--- src/rtl/gtx_comp_fiber_tx_framer.sv ---
// gtx_comp_fiber_tx_framer
//   Transmit-side framer for the comparator fiber link. Each bunch crossing
//   (four clock_4x cycles) one 48-bit comparator word is sent as a K-char
//   header followed by three 16-bit data words. Also generates the start
//   pattern after enable, the periodic latency marker (with resync and
//   forced-error suppression) and PRBS-15 test data.
//
// Ports
//   clock_4x     in   160 MHz TX user clock
//   rst_n        in   asynchronous active-low reset
//   tx_enable    in   1 = run link, 0 = idle frames
//   ttc_resync   in   restart marker count; next frame carries the marker
//   prbs_en      in   send PRBS-15 words instead of comparator data
//   force_error  in   pulse: suppress the next scheduled marker
//   comp_dat     in   comparator data, sampled when data_taken=1
//   data_taken   out  high on the cycle whose rising edge samples comp_dat
//   txdata       out  GTX TXDATA
//   txcharisk    out  GTX TXCHARISK ([0] = low byte is K)
//   tx_word_idx  out  index 0..3 of the word on txdata
//   tx_state     out  0 IDLE, 1 START, 2 RUN
//   marker_sent  out  high while the marker header is on txdata
module gtx_comp_fiber_tx_framer #(
    parameter int unsigned START_FRAMES  = 8,
    parameter logic [47:0] START_PATTERN = 48'h5555AAAA55AA,
    parameter int unsigned MARKER_PERIOD = 128,
    parameter logic [14:0] PRBS_SEED     = 15'h7FFF
) (
    input  logic        clock_4x,
    input  logic        rst_n,
    input  logic        tx_enable,
    input  logic        ttc_resync,
    input  logic        prbs_en,
    input  logic        force_error,
    input  logic [47:0] comp_dat,
    output logic        data_taken,
    output logic [15:0] txdata,
    output logic [1:0]  txcharisk,
    output logic [1:0]  tx_word_idx,
    output logic [1:0]  tx_state,
    output logic        marker_sent
);

    localparam int unsigned    MW         = $clog2(MARKER_PERIOD);
    localparam int unsigned    SCW        = $clog2(START_FRAMES) + 1;
    localparam logic [SCW-1:0] START_LAST = SCW'(START_FRAMES - 1);
    localparam logic [15:0]    HDR_COMMA  = 16'h50BC;
    localparam logic [15:0]    HDR_MARKER = 16'h50FC;

    typedef enum logic [1:0] {
        ST_IDLE  = 2'd0,
        ST_START = 2'd1,
        ST_RUN   = 2'd2
    } state_t;

    // 16 PRBS-15 steps (x^15+x^14+1); first generated bit lands in the MSB.
    // Returns {word, next_state}.
    function automatic logic [30:0] prbs16(input logic [14:0] seed);
        logic [14:0] s;
        logic [15:0] w;
        logic        fb;
        s = seed;
        w = '0;
        for (int unsigned i = 0; i < 16; i++) begin
            fb = s[14] ^ s[13];
            s  = {s[13:0], fb};
            w  = {w[14:0], fb};
        end
        return {w, s};
    endfunction

    function automatic logic [15:0] word_sel(input logic [47:0] d, input logic [1:0] p);
        case (p)
            2'd0:    return d[15:0];
            2'd1:    return d[31:16];
            default: return d[47:32];
        endcase
    endfunction

    logic [1:0]     ph_q, ph_d;
    state_t         state_q, state_d;
    logic [SCW-1:0] scnt_q, scnt_d;
    logic [MW-1:0]  mcnt_q, mcnt_d, mcnt_used;
    logic           resync_q, resync_d;
    logic           ferr_q, ferr_d;
    logic [47:0]    hold_q, hold_d;
    logic [14:0]    lfsr_q, lfsr_d, lfsr_base;
    logic           prbs_en_q, prbs_en_d;
    logic [30:0]    prbs_next;
    logic [15:0]    txdata_q, txdata_d;
    logic [1:0]     txk_q, txk_d;
    logic           mark_q, mark_d;
    logic           due;

    always_comb begin
        ph_d      = ph_q + 2'd1;
        state_d   = state_q;
        scnt_d    = scnt_q;
        mcnt_d    = mcnt_q;
        resync_d  = resync_q | ttc_resync;
        ferr_d    = ferr_q | force_error;
        hold_d    = hold_q;
        prbs_en_d = prbs_en;
        // A rising prbs_en restarts the sequence from the seed on this edge.
        lfsr_base = (prbs_en && !prbs_en_q) ? PRBS_SEED : lfsr_q;
        prbs_next = prbs16(lfsr_base);
        lfsr_d    = lfsr_base;
        txdata_d  = txdata_q;
        txk_d     = txk_q;
        mark_d    = 1'b0;
        mcnt_used = resync_d ? '0 : mcnt_q;
        due       = 1'b0;

        if (ph_q == 2'd3) begin
            // Frame boundary: capture data, pick state and header of next frame.
            hold_d = comp_dat;
            if (!tx_enable) begin
                state_d = ST_IDLE;
            end else begin
                case (state_q)
                    ST_IDLE: begin
                        state_d = ST_START;
                        scnt_d  = '0;
                    end
                    ST_START: begin
                        if (scnt_q == START_LAST) state_d = ST_RUN;
                        else                      scnt_d  = scnt_q + SCW'(1);
                    end
                    default: state_d = ST_RUN;
                endcase
            end
            mcnt_d   = mcnt_used + MW'(1);
            resync_d = 1'b0;
            due      = (mcnt_used == '0) && (state_d == ST_RUN);
            if (due) ferr_d = 1'b0;
            mark_d   = due && !(ferr_q | force_error);
            txdata_d = mark_d ? HDR_MARKER : HDR_COMMA;
            txk_d    = 2'b01;
        end else begin
            txk_d = 2'b00;
            case (state_q)
                ST_START: txdata_d = word_sel(START_PATTERN, ph_q);
                ST_RUN: begin
                    if (prbs_en) begin
                        txdata_d = prbs_next[30:15];
                        lfsr_d   = prbs_next[14:0];
                    end else begin
                        txdata_d = word_sel(hold_q, ph_q);
                    end
                end
                default: txdata_d = '0;
            endcase
        end
    end

    always_ff @(posedge clock_4x or negedge rst_n) begin
        if (!rst_n) begin
            ph_q      <= '0;
            state_q   <= ST_IDLE;
            scnt_q    <= '0;
            mcnt_q    <= '0;
            resync_q  <= 1'b0;
            ferr_q    <= 1'b0;
            hold_q    <= '0;
            lfsr_q    <= PRBS_SEED;
            prbs_en_q <= 1'b0;
            txdata_q  <= HDR_COMMA;
            txk_q     <= 2'b01;
            mark_q    <= 1'b0;
        end else begin
            ph_q      <= ph_d;
            state_q   <= state_d;
            scnt_q    <= scnt_d;
            mcnt_q    <= mcnt_d;
            resync_q  <= resync_d;
            ferr_q    <= ferr_d;
            hold_q    <= hold_d;
            lfsr_q    <= lfsr_d;
            prbs_en_q <= prbs_en_d;
            txdata_q  <= txdata_d;
            txk_q     <= txk_d;
            mark_q    <= mark_d;
        end
    end

    assign data_taken  = (ph_q == 2'd3);
    assign txdata      = txdata_q;
    assign txcharisk   = txk_q;
    assign tx_word_idx = ph_q;
    assign tx_state    = state_q;
    assign marker_sent = mark_q;

endmodule
--- config.mk ---
export PLATFORM = ihp-sg13g2
export DESIGN_NAME = gtx_comp_fiber_tx_framer
export DESIGN_NICKNAME = d
export VERILOG_FILES = /design/src/rtl/gtx_comp_fiber_tx_framer.sv
export SDC_FILE = /design/constraint.sdc
export NUM_CORES = 1
export LEC_CHECK = 0
export BUFFER_PORTS_ARGS = -buffer_cell sg13g2_buf_2
export CORE_UTILIZATION = 31
export DETAILED_ROUTE_END_ITERATION = 8
export SYNTH_ARGS = -nofsm -noshare
export SYNTH_HDL_FRONTEND = slang
export SYNTH_SLANG_ARGS = --single-unit
--- constraint.sdc ---
create_clock -name clock_4x -period 2.6 [get_ports clock_4x]
set_input_delay 0.65 -clock clock_4x [delete_from_list [all_inputs] [get_ports clock_4x]]
set_output_delay 0.65 -clock clock_4x [all_outputs]
set_load 0.01 [all_outputs]
-- After elaboration in Yosys (flattened, before gate mapping)
Index checks and enable logic that the tools add are counted.
- equal/unequal tests: 7
- reductions and logical operators: 10
- muxes and demuxes: 22
- add/subtract/negate cells: 3
- bitwise gates (word level): 18
- operators by type and width (kind ; count):
    $pmux W16 S2 ; 3
    $mux W15 ; 4
    $mux W16 ; 2
    $xor A1 B1 Y1 ; 16
    $mux W7 ; 2
    $pmux W4 S2 ; 1
    $add A7 B1 Y7 const B ; 1
    $logic_not A7 Y1 ; 1
    $eq A2 B2 Y1 const B ; 3
    $mux W2 ; 3
    $mux W1 ; 5
    $add A4 B1 Y4 const B ; 1
    $eq A2 B1 Y1 const B ; 2
    $eq A4 B3 Y1 const B ; 1
    $logic_not A2 Y1 ; 2
    $mux W4 ; 1
    $pmux W2 S2 ; 1
    $reduce_and A4 Y1 ; 1
    $logic_and A1 B1 Y1 ; 3
    $add A2 B1 Y2 const B ; 1
    $logic_not A1 Y1 ; 2
    $ne A2 B2 Y1 const B ; 1
    $or A1 B1 Y1 ; 2
    $reduce_bool A2 Y1 ; 1
- bits in registers: 100
- output and inout bits: 24
- input bits: 54

-- Depth between registers and ports, before layout
Gate-level depths: netlist (run 1).
- depth after elaboration: 10
- gate-level depth with buffers: 8
- gate-level depth less buffers: 5

-- Worst setup path after synthesis (run 1)
OpenSTA, ideal clock, no wires.
- kind: flip-flop to output port
- start: register ph_q[1], in the netlist tx_word_idx[1]
- end: output port data_taken
- slack: 1.226 ns
- path buffers: 4
- data required time: 1.950 ns
- cell stages (with the launch flop): 6
- arrival: 0.724 ns
- cell sequence: dfrbpq_1 > buf_16 > and2_1 > buf_8 > buf_8 > buf_2
- cells in the longest elaborated chain, start to end: 1
- ends and longest elaborated chain (element ; RTL line ; text):
    start: declaration ; 79 ; logic [1:0] ph_q, ph_d;
    start signal: assignment ; 170 ; ph_q <= ph_d;
    $eq A2 B2 Y1 ; 185 ; assign data_taken = (ph_q == 2'd3);
    end: declaration ; 35 ; output logic data_taken,
No other way between the ends.

-- Worst setup path in the final report (run 1)
Same ends and word-level chain as after synthesis.

==> results of run 1 <==
==> registers in the layout, indices dropped and copies added, names as in the netlist <==
| name | count |
|---|---|
| ferr_q | 1 |
| hold_q | 48 |
| lfsr_q | 15 |
| marker_sent | 1 |
| mcnt_q | 7 |
| prbs_en_q | 1 |
| resync_q | 1 |
| scnt_q | 4 |
| tx_state | 2 |
| tx_word_idx | 2 |
| txcharisk | 1 |
| txdata | 16 |
==> logic make-up (layout without fill, tap and decap cells) <==
family	count (synthesis)	in the layout	share of synthesized area
flops	99	99	0.5808
xor+xnor	17	17	0.02955
mux	60	60	0.1304
compound gates	74	74	0.09267
simple gates	102	102	0.1052
buf+inv	46	169	0.06062
other cells	1	1	0.0008691
==> metal layers <==
| layer | GRT usage | routed length (um) |
|---|---|---|
| Metal2 | 0.1408 | 8480 |
| Metal3 | 0.08543 | 6823 |
| Metal4 | 0 | 201 |
| Metal5 | 0 | 11 |
==> final timing paths <==
kind,cells after the start,start,to
worst max-delay path,3,tx_word_idx[1],data_taken
worst min-delay path,2,scnt_q[2],scnt_q[2]
worst max register to register,7,tx_word_idx[1],lfsr_q[7]
worst min register to register,2,scnt_q[2],scnt_q[2]
max in group asynchronous,4,rst_n,mcnt_q[1]
min in group asynchronous,1,rst_n,hold_q[47]
==> cell type report <==
class,instances,area (um2)
Clock buffer,17,749.3
Clock inverter,13,70.76
Fill cell,1643,16820
Inverter,21,127.0
Multi-Input combinational cell,253,2988
Sequential cell,99,4850
Tie cell,1,7.258
Timing Repair Buffer,118,996.1
==> cells in the mapped netlist (5+ instances only) <==
cell type	number	area, um2
buf_1	5	36.29
nor2b_1	5	45.36
buf_2	10	90.72
dfrbpq_1	99	4850
o21ai_1	24	217.7
a22oi_1	23	249.5
nand3_1	11	99.79
inv_1	20	108.9
nand2b_1	11	99.79
and2_1	10	90.72
mux2_1	60	1089
nand2_1	38	275.8
xor2_1	15	217.7
buf_8	5	117.9
a221oi_1	10	145.2
nor2_1	11	79.83
a21oi_1	15	136.1
==> worst reg2reg max path: cells and delay by family (launching register included) <==
family / cells / stage delay [ns]
compound gates: 1 / 0.10
buf+inv: 4 / 0.64
flops: 1 / 0.23
simple gates: 2 / 0.46
==> per-stage QoR <==
step | std cells | hold slack, ns
after floorplan | 399 | 0.2584
final | 522 | 0.2959
after detailed placement | 492 | 0.2866
after CTS | 522 | 0.2948
after global routing | 522 | 0.3112
after global placement | 492 | 0.2704
==> report_power, final <==
part           total (uW)  internal (uW)  switching, uW
clock                1380            936            447
sequential           2160           2120           36.7
combinational         192           93.2           99.0
total                3740           3150            583
==> flow_summary.ini, run 1 <==
[outcome]
outcome = finished with violations
violations = fanout limit

[clock_network]
insertion_delay_ns = 0.30
cts_tree = built
postCtsSetupRepairBufs = 0
ctsResizeCount = 0
cts_root_buf = buf_8
cts_buffers = 17
ctsHoldBuffers = 0
cts.clk_slew.worst_paths_ns = 0.03
cts_sinks = 99
cts_buffer_depth = 2
cts.htree.levels = 4

[setup_path]
cp.required_ns = 1.95
cpMaxStageDelayCell = buf_1
endpoint_kind = output pin
path_buf_inv = 2
critical_path_class = flop to output pin
r2r_slack_ns = 1.06
worstSetupStartpointType = flop
crit_fanout = 8
critPathTopFamily = buffers and inverters
cp_data_arrival_time_ns = 1.21
worstPathCellList = and2_1 -> buf_1 -> buf_2
max_stage_delay_ns = 0.28

[timing]
drv_fanout = 1
rsz0062_at_grt = no
finalCritPeriodShare = 0.7164
tns_ns = 0
worst_slack_ns = 0.7373
drv_slew = 0
hold_viol_final = 0
clock.fmax_ghz = 0.5368
fin_skew_ns = 0.005657
worst_slew_pin_slew_ns = 0.2648
setup_violations = 0
relSlewSlack = 0.8944
min_period_ns = 1.863

[global_routing]
antenna_found_initial = 0
grt_max_degree = 17
grt_pass1_vias = 3576
grt.total_usage = 0.05514
overflow = 0
grt_pass1_wl_um = 24540

[floorplan]
core_area_mm2 = 0.02660
io_pins = 78
die_y_um = 199.1
die_area_mm2 = 0.03965
start_util = 0.3139
num_tap_cells = 0
die_w_um = 199.1
placementRows = 43

[routing]
drc = 0
ant_nets = 0
vias = 3291
dr.pass1.iters = 4
routed_wl_um = 15520
routed_via_density = 6.305
post_drt_wl_per_cell_um = 29.73
drt_iter0_markers = 141

[run]
cap_violations = 0

[final_layout]
stdcell_area_mm2 = 0.009789
final_cell_mix = dfrbpq_1, buf_2, mux2_1
fin_nets = 565
area_growth_pct = 17.21
final_util = 0.3679
antenna_cells = 0
mostFrequentLayoutCell = dfrbpq_1
drive_gt1_frac = 0.1897

[power]
leakagePower_uw = 1.116
power_density_mw_per_mm2 = 381.6
vdd_ir_drop_max_v = 0.01164
finalPower_uw = 3735

[place]
port_buffers = 76
gp_congestion = 0.5046
placed_area_mm2 = 0.008969
dp_slack_ns = 1.004
hpwl_um = 12440

[yosys]
yosysWarnings = 1
synthesis.nets = 453
avgSynthCellArea_um2 = 20.93
netlist_area_mm2 = 0.008352
synth_cells = 399
ys_ff_latch = 99
synth-main-ff-cell = dfrbpq_1
seq_area_frac_synth = 0.5808
yosys.cell_types.count = 33

[worst_hold_path]
min_path_type = flop to flop
No activity file was read; power rests on OpenSTA's default activity.
==> inputs of run 2 (changes only) <==
Settings changed: ABC_AREA from default to 1.
Clock period 2.6 ns to 1.9 ns, I/O delays scaled along.
==> run 2 against run 1 <==
Effect of this change:
- the flow still finishes with violations (fanout limit)
- sequential share of layout area decreased by 0.71 points
- cell count increased by 14%
- critical path depth increased by 1
- global-route usage rose by 0.20 points
- largest power group unchanged
==> flow_summary.ini, run 2 <==
[yosys]
ys_ff_latch = 99
synth-main-ff-cell = dfrbpq_1
synth.area.top_cells = dfrbpq_1, mux2_1, nand2_1
synth_top_cell_area_share = 0.5879
synth.most_common_cell = nand2_1
yosysTopAreaCell = dfrbpq_1
netlist_area_mm2 = 0.008250
seq_area_frac_synth = 0.5879
synth_cells = 463
yosys.cell_types.count = 27
synth_common_cells = nand2_1, dfrbpq_1, mux2_1, inv_1, nor2_1
avgSynthCellArea_um2 = 17.82
synthesis.nets = 517
yosysWarnings = 1

[routing]
dr.pass1.iters = 4
drt_iter0_markers = 211
routed_wl_um = 16080
drc = 0
post_drt_wl_per_cell_um = 27.07
routed_via_density = 5.887
vias = 3497
ant_nets = 0

[worst_hold_path]
worstHoldStart = scnt_q[3]
min_path_type = flop to flop
whs_endpoint = scnt_q[3]
hold_depth = 2

[timing]
clock.fmax_ghz = 0.6778
finalCritPeriodShare = 0.7765
fin_skew_ns = 0.004826
relSlewSlack = 0.8555
drv_fanout = 1
min_period_ns = 1.475
drv_slew = 0
tns_ns = 0
rsz0062_at_grt = no
setup_violations = 0
hold_viol_final = 0
worst_slew_pin_slew_ns = 0.3624

[clock_network]
ctsHoldBuffers = 0
cts.htree.levels = 4
cts_buffers = 17
cts_tree = built
ctsResizeCount = 0
cts.clk_slew.worst_paths_ns = 0.03
cts_sinks = 99
cts_root_buf = buf_8
postCtsSetupRepairBufs = 0
cts_buffer_depth = 2
insertion_delay_ns = 0.30

[global_routing]
grt_pass1_vias = 3709
overflow = 0
grt_pass1_wl_um = 25020
grt_max_degree = 17
antenna_found_initial = 0
grt.total_usage = 0.05712

[final_layout]
largest-register = hold_q
nFillCells = 1604
final_cell_mix = nand2_1, dfrbpq_1, buf_2
drive_gt1_frac = 0.1768
regArea_mm2 = 0.004850
fin_nets = 637
largest_reg_flops = 48
area_growth_pct = 20.37
antenna_cells = 0
stdcell_area_mm2 = 0.009930
multi_input_area_mm2 = 0.002977
mostFrequentLayoutCell = nand2_1

[power]
leakagePower_uw = 1.055
vdd_ir_drop_max_v = 0.01153
power_density_mw_per_mm2 = 496.9

[setup_path]
r2r_start = tx_word_idx[1]
r2r_slack_ns = 0.51
cp.required_ns = 1.42
worstSetupStartpointType = flop
rr_endpoint = txdata[12]
r2r_cells = 8
cp_data_arrival_time_ns = 1.00
crit_fanout = 8
endpoint_kind = output pin
critical_path_class = flop to output pin

[place]
hpwl_um = 12950
port_buffers = 76
gp_congestion = 0.5095
placed_area_mm2 = 0.009110

[run]
cap_violations = 0

[floorplan]
io_pins = 78
start_util = 0.3194
num_tap_cells = 0
die_y_um = 198.1
die_area_mm2 = 0.03926
core_area_mm2 = 0.02583
die_w_um = 198.1
placementRows = 42

[outcome]
violations = fanout limit
outcome = finished with violations
run 2: cell types whose count changed after synthesis, moves of 6 or more:
cell | before | now
inv_1 | 20 | 46
and2_1 | 10 | 1
xor2_1 | 15 | 1
mux2_1 | 60 | 47
nand2_1 | 38 | 102
nand3_1 | 11 | 27
buf_1 | 5 | 11
nor2_1 | 11 | 29
a22oi_1 | 23 | 11
a21oi_1 | 15 | 27
run 2: area by class of cell:
type                       instances  area share
clock buffer                      17     0.07546
clock inverter                    13    0.007126
inverter                          49     0.02777
multi-input combinational        297      0.2998
sequential                        99      0.4884
tie                                1   0.0007309
timing repair buffer             118      0.1007
run 2: how the worst max path moves through the flow:
stage / start / to / slack, ns
after CTS: tx_word_idx[1] / data_taken / 0.41
final: tx_word_idx[1] / data_taken / 0.42
after floorplan: ttc_resync / mcnt_q[6] / 0.64
after global routing: tx_word_idx[1] / txdata[12] / 0.28
after detailed placement: ttc_resync / mcnt_q[6] / 0.43
after global placement: prbs_en / txdata[5] / 0.50
run 2: logic make-up after synthesis:
logic type      synth area share
other cells            0.0008797
flops                     0.5879
mux                       0.1034
buf+inv                  0.05037
xor+xnor                0.003519
compound gates           0.08528
simple gates              0.1687
run 2: worst max-delay path: stages (launching register included):
cell,delay [ns]
dfrbpq_1,0.26
nand2_1,0.11
inv_2,0.10
buf_2,0.14
buf_2,0.10
run 2: through the flow:
stage               hold slack [ns]  instances  worst slack [ns]  power (uW)  utilization
CTS                          0.2742        594            0.4090        4968       0.3844
global route                 0.3002        594            0.2798        5077       0.3844
global placement             0.2608        564            0.5001        3056       0.3526
floorplan                    0.2483        463            0.6397        2952            -
detailed placement           0.2654        564            0.4348        3062       0.3526
finish                       0.2684        594            0.4247        4934       0.3844
run 2: power by group:
part,internal [uW],switching (uW)
registers,2840,28.6
clock network,1280,615
logic,79.4,87.0
run 2: metal layers:
layer   GRT usage  vias to the layer above  wire length, um
Metal5          0                        -                0
Metal4          0                        0              252
Metal3    0.08923                       65             7194
Metal2     0.1451                     1571             8633
Metal1          -                     1861                -
==> inputs of run 3 (changes only) <==
Clock period 1.9 ns to 1.3 ns, I/O delays scaled along.
==> run 3 against run 2 <==
Effect of this change:
- the run still ends with fanout limit unresolved
- sequential share of layout area decreased by 0.96 points
- count of clock-buffer cells in the layout unchanged
- global-route usage decreased by 0.097 points
- cell count increased by 3.0%
- utilization increased by 0.77 points
- worst setup slack got worse by 0.32 ns
- final area increased by 2.0%
- critical endpoint unchanged
- largest power group unchanged
==> flow_summary.ini, run 3 (synthesis gave the netlist of run 2 again) <==
[final_layout]
drive_gt1_frac = 0.1912
antenna_cells = 0
final_cell_mix = nand2_1, dfrbpq_1, buf_2
area_growth_pct = 22.78
largest_reg_flops = 48
largest-register = hold_q
mostFrequentLayoutCell = nand2_1
fin_nets = 655
nFillCells = 1624

[clock_network]
cts.clk_slew.worst_paths_ns = 0.03
cts_root_buf = buf_8
cts_buffers = 17
insertion_delay_ns = 0.30
cts_sinks = 99
cts_buffer_depth = 2
cts_tree = built
cts.htree.levels = 4

[global_routing]
grt_pass1_wl_um = 24820
antenna_found_initial = 0
grt_pass1_vias = 3717
overflow = 0
grt_max_degree = 17
grt.total_usage = 0.05615

[place]
hpwl_um = 12920
port_buffers = 76
dp_slack_ns = 0.04464
gp_congestion = 0.5109

[power]
finalPower_uw = 7227
power_density_mw_per_mm2 = 713.4
leakagePower_uw = 1.042
vdd_ir_drop_max_v = 0.02563

[timing]
finalCritPeriodShare = 0.9215
fin_skew_ns = 0.007824
rsz0062_at_grt = no
tns_ns = 0
hold_viol_final = 0
relSlewSlack = 0.9103
clock.fmax_ghz = 0.8348
min_period_ns = 1.198
worst_slew_pin_slew_ns = 0.2248
drv_slew = 0
setup_violations = 0
drv_fanout = 1
worst_slack_ns = 0.1021

[setup_path]
rr_endpoint = lfsr_q[11]
r2r_slack_ns = 0.13
crit_fanout = 8
endpoint_kind = output pin
crit_start = tx_word_idx[0]
cp.required_ns = 0.98
worstSetupStartpointType = flop
critical_path_class = flop to output pin
r2r_start = tx_state[1]
cp_data_arrival_time_ns = 0.87
crit_end = data_taken
r2r_cells = 10

[floorplan]
die_area_mm2 = 0.03926
num_tap_cells = 0
die_w_um = 198.1
placementRows = 42
start_util = 0.3194
die_y_um = 198.1
io_pins = 78
core_area_mm2 = 0.02583

[routing]
drc = 0
routed_wl_um = 15860
wl_metal3_um = 7240
vias = 3542
wirelength_metal2_um = 8469
wl_metal4_um = 146
drt_iter0_markers = 135
ant_nets = 0
routed_via_density = 5.788
dr.pass1.iters = 4
post_drt_wl_per_cell_um = 25.91

[outcome]
violations = fanout limit
outcome = finished with violations

[worst_hold_path]
min_path_type = primary input to flop
hold_depth = 3

[run]
cap_violations = 0
run 3: changes by cell type in the layout (fill, tap and decap cells not counted), sizes merged:
cell  delta
buf     +18
run 3: critical path, stage by stage (launching register included):
cell and delay (ns):
dfrbpq_1 0.24, nand2_2 0.11, inv_2 0.11, buf_2 0.11
run 3: cell type report:
type                            instances  area, um2  area share
Clock buffer                           17      749.3     0.07397
Clock inverter                         13      70.76    0.006985
Inverter                               49      275.8     0.02723
Multi-Input combinational cell        297       2981      0.2943
Sequential cell                        99       4850      0.4788
Tie cell                                1      7.258   0.0007165
Timing Repair Buffer                  136       1196      0.1180
run 3: worst min path at each step:
stage / end / start
2_1_floorplan: scnt_q[3] / scnt_q[3]
3_3_place_gp: scnt_q[3] / scnt_q[3]
3_5_place_dp: scnt_q[3] / scnt_q[3]
4_1_cts: hold_q[22] / comp_dat[22]
5_1_grt: hold_q[22] / comp_dat[22]
6_report: hold_q[22] / comp_dat[22]
run 3: routing by layer:
| layer | track usage | share of wire | up-vias |
|---|---|---|---|
| Metal5 | 0 | 0 | - |
| Metal3 | 0.09231 | 0.46 | 49 |
| Metal2 | 0.1366 | 0.53 | 1589 |
| Metal1 | - | - | 1904 |
| Metal4 | 0.0001128 | 0.0092 | 0 |
run 3: through the flow:
stage	cells	hold slack, ns	area, um2	util
after global routing	612	0.1734	10130	0.3921
final	612	0.2073	10130	0.3921
after detailed placement	582	0.2616	9304	0.3602
after floorplan	463	0.2483	8250	-
after global placement	582	0.2591	9304	0.3602
after CTS	612	0.1883	10120	0.3919
run 3: report_power, final:
part	switching, uW	internal, uW	total, uW
clock	905	1870	2780
combinational	129	128	257
sequential	39.2	4150	4190
total	1070	6150	7230
run 3: what timing repair did:
item                       CTS  global route
setup endpoints to repair    0             2
hold buffers                 0             0
resized for setup            0             2
setup buffers                0             0
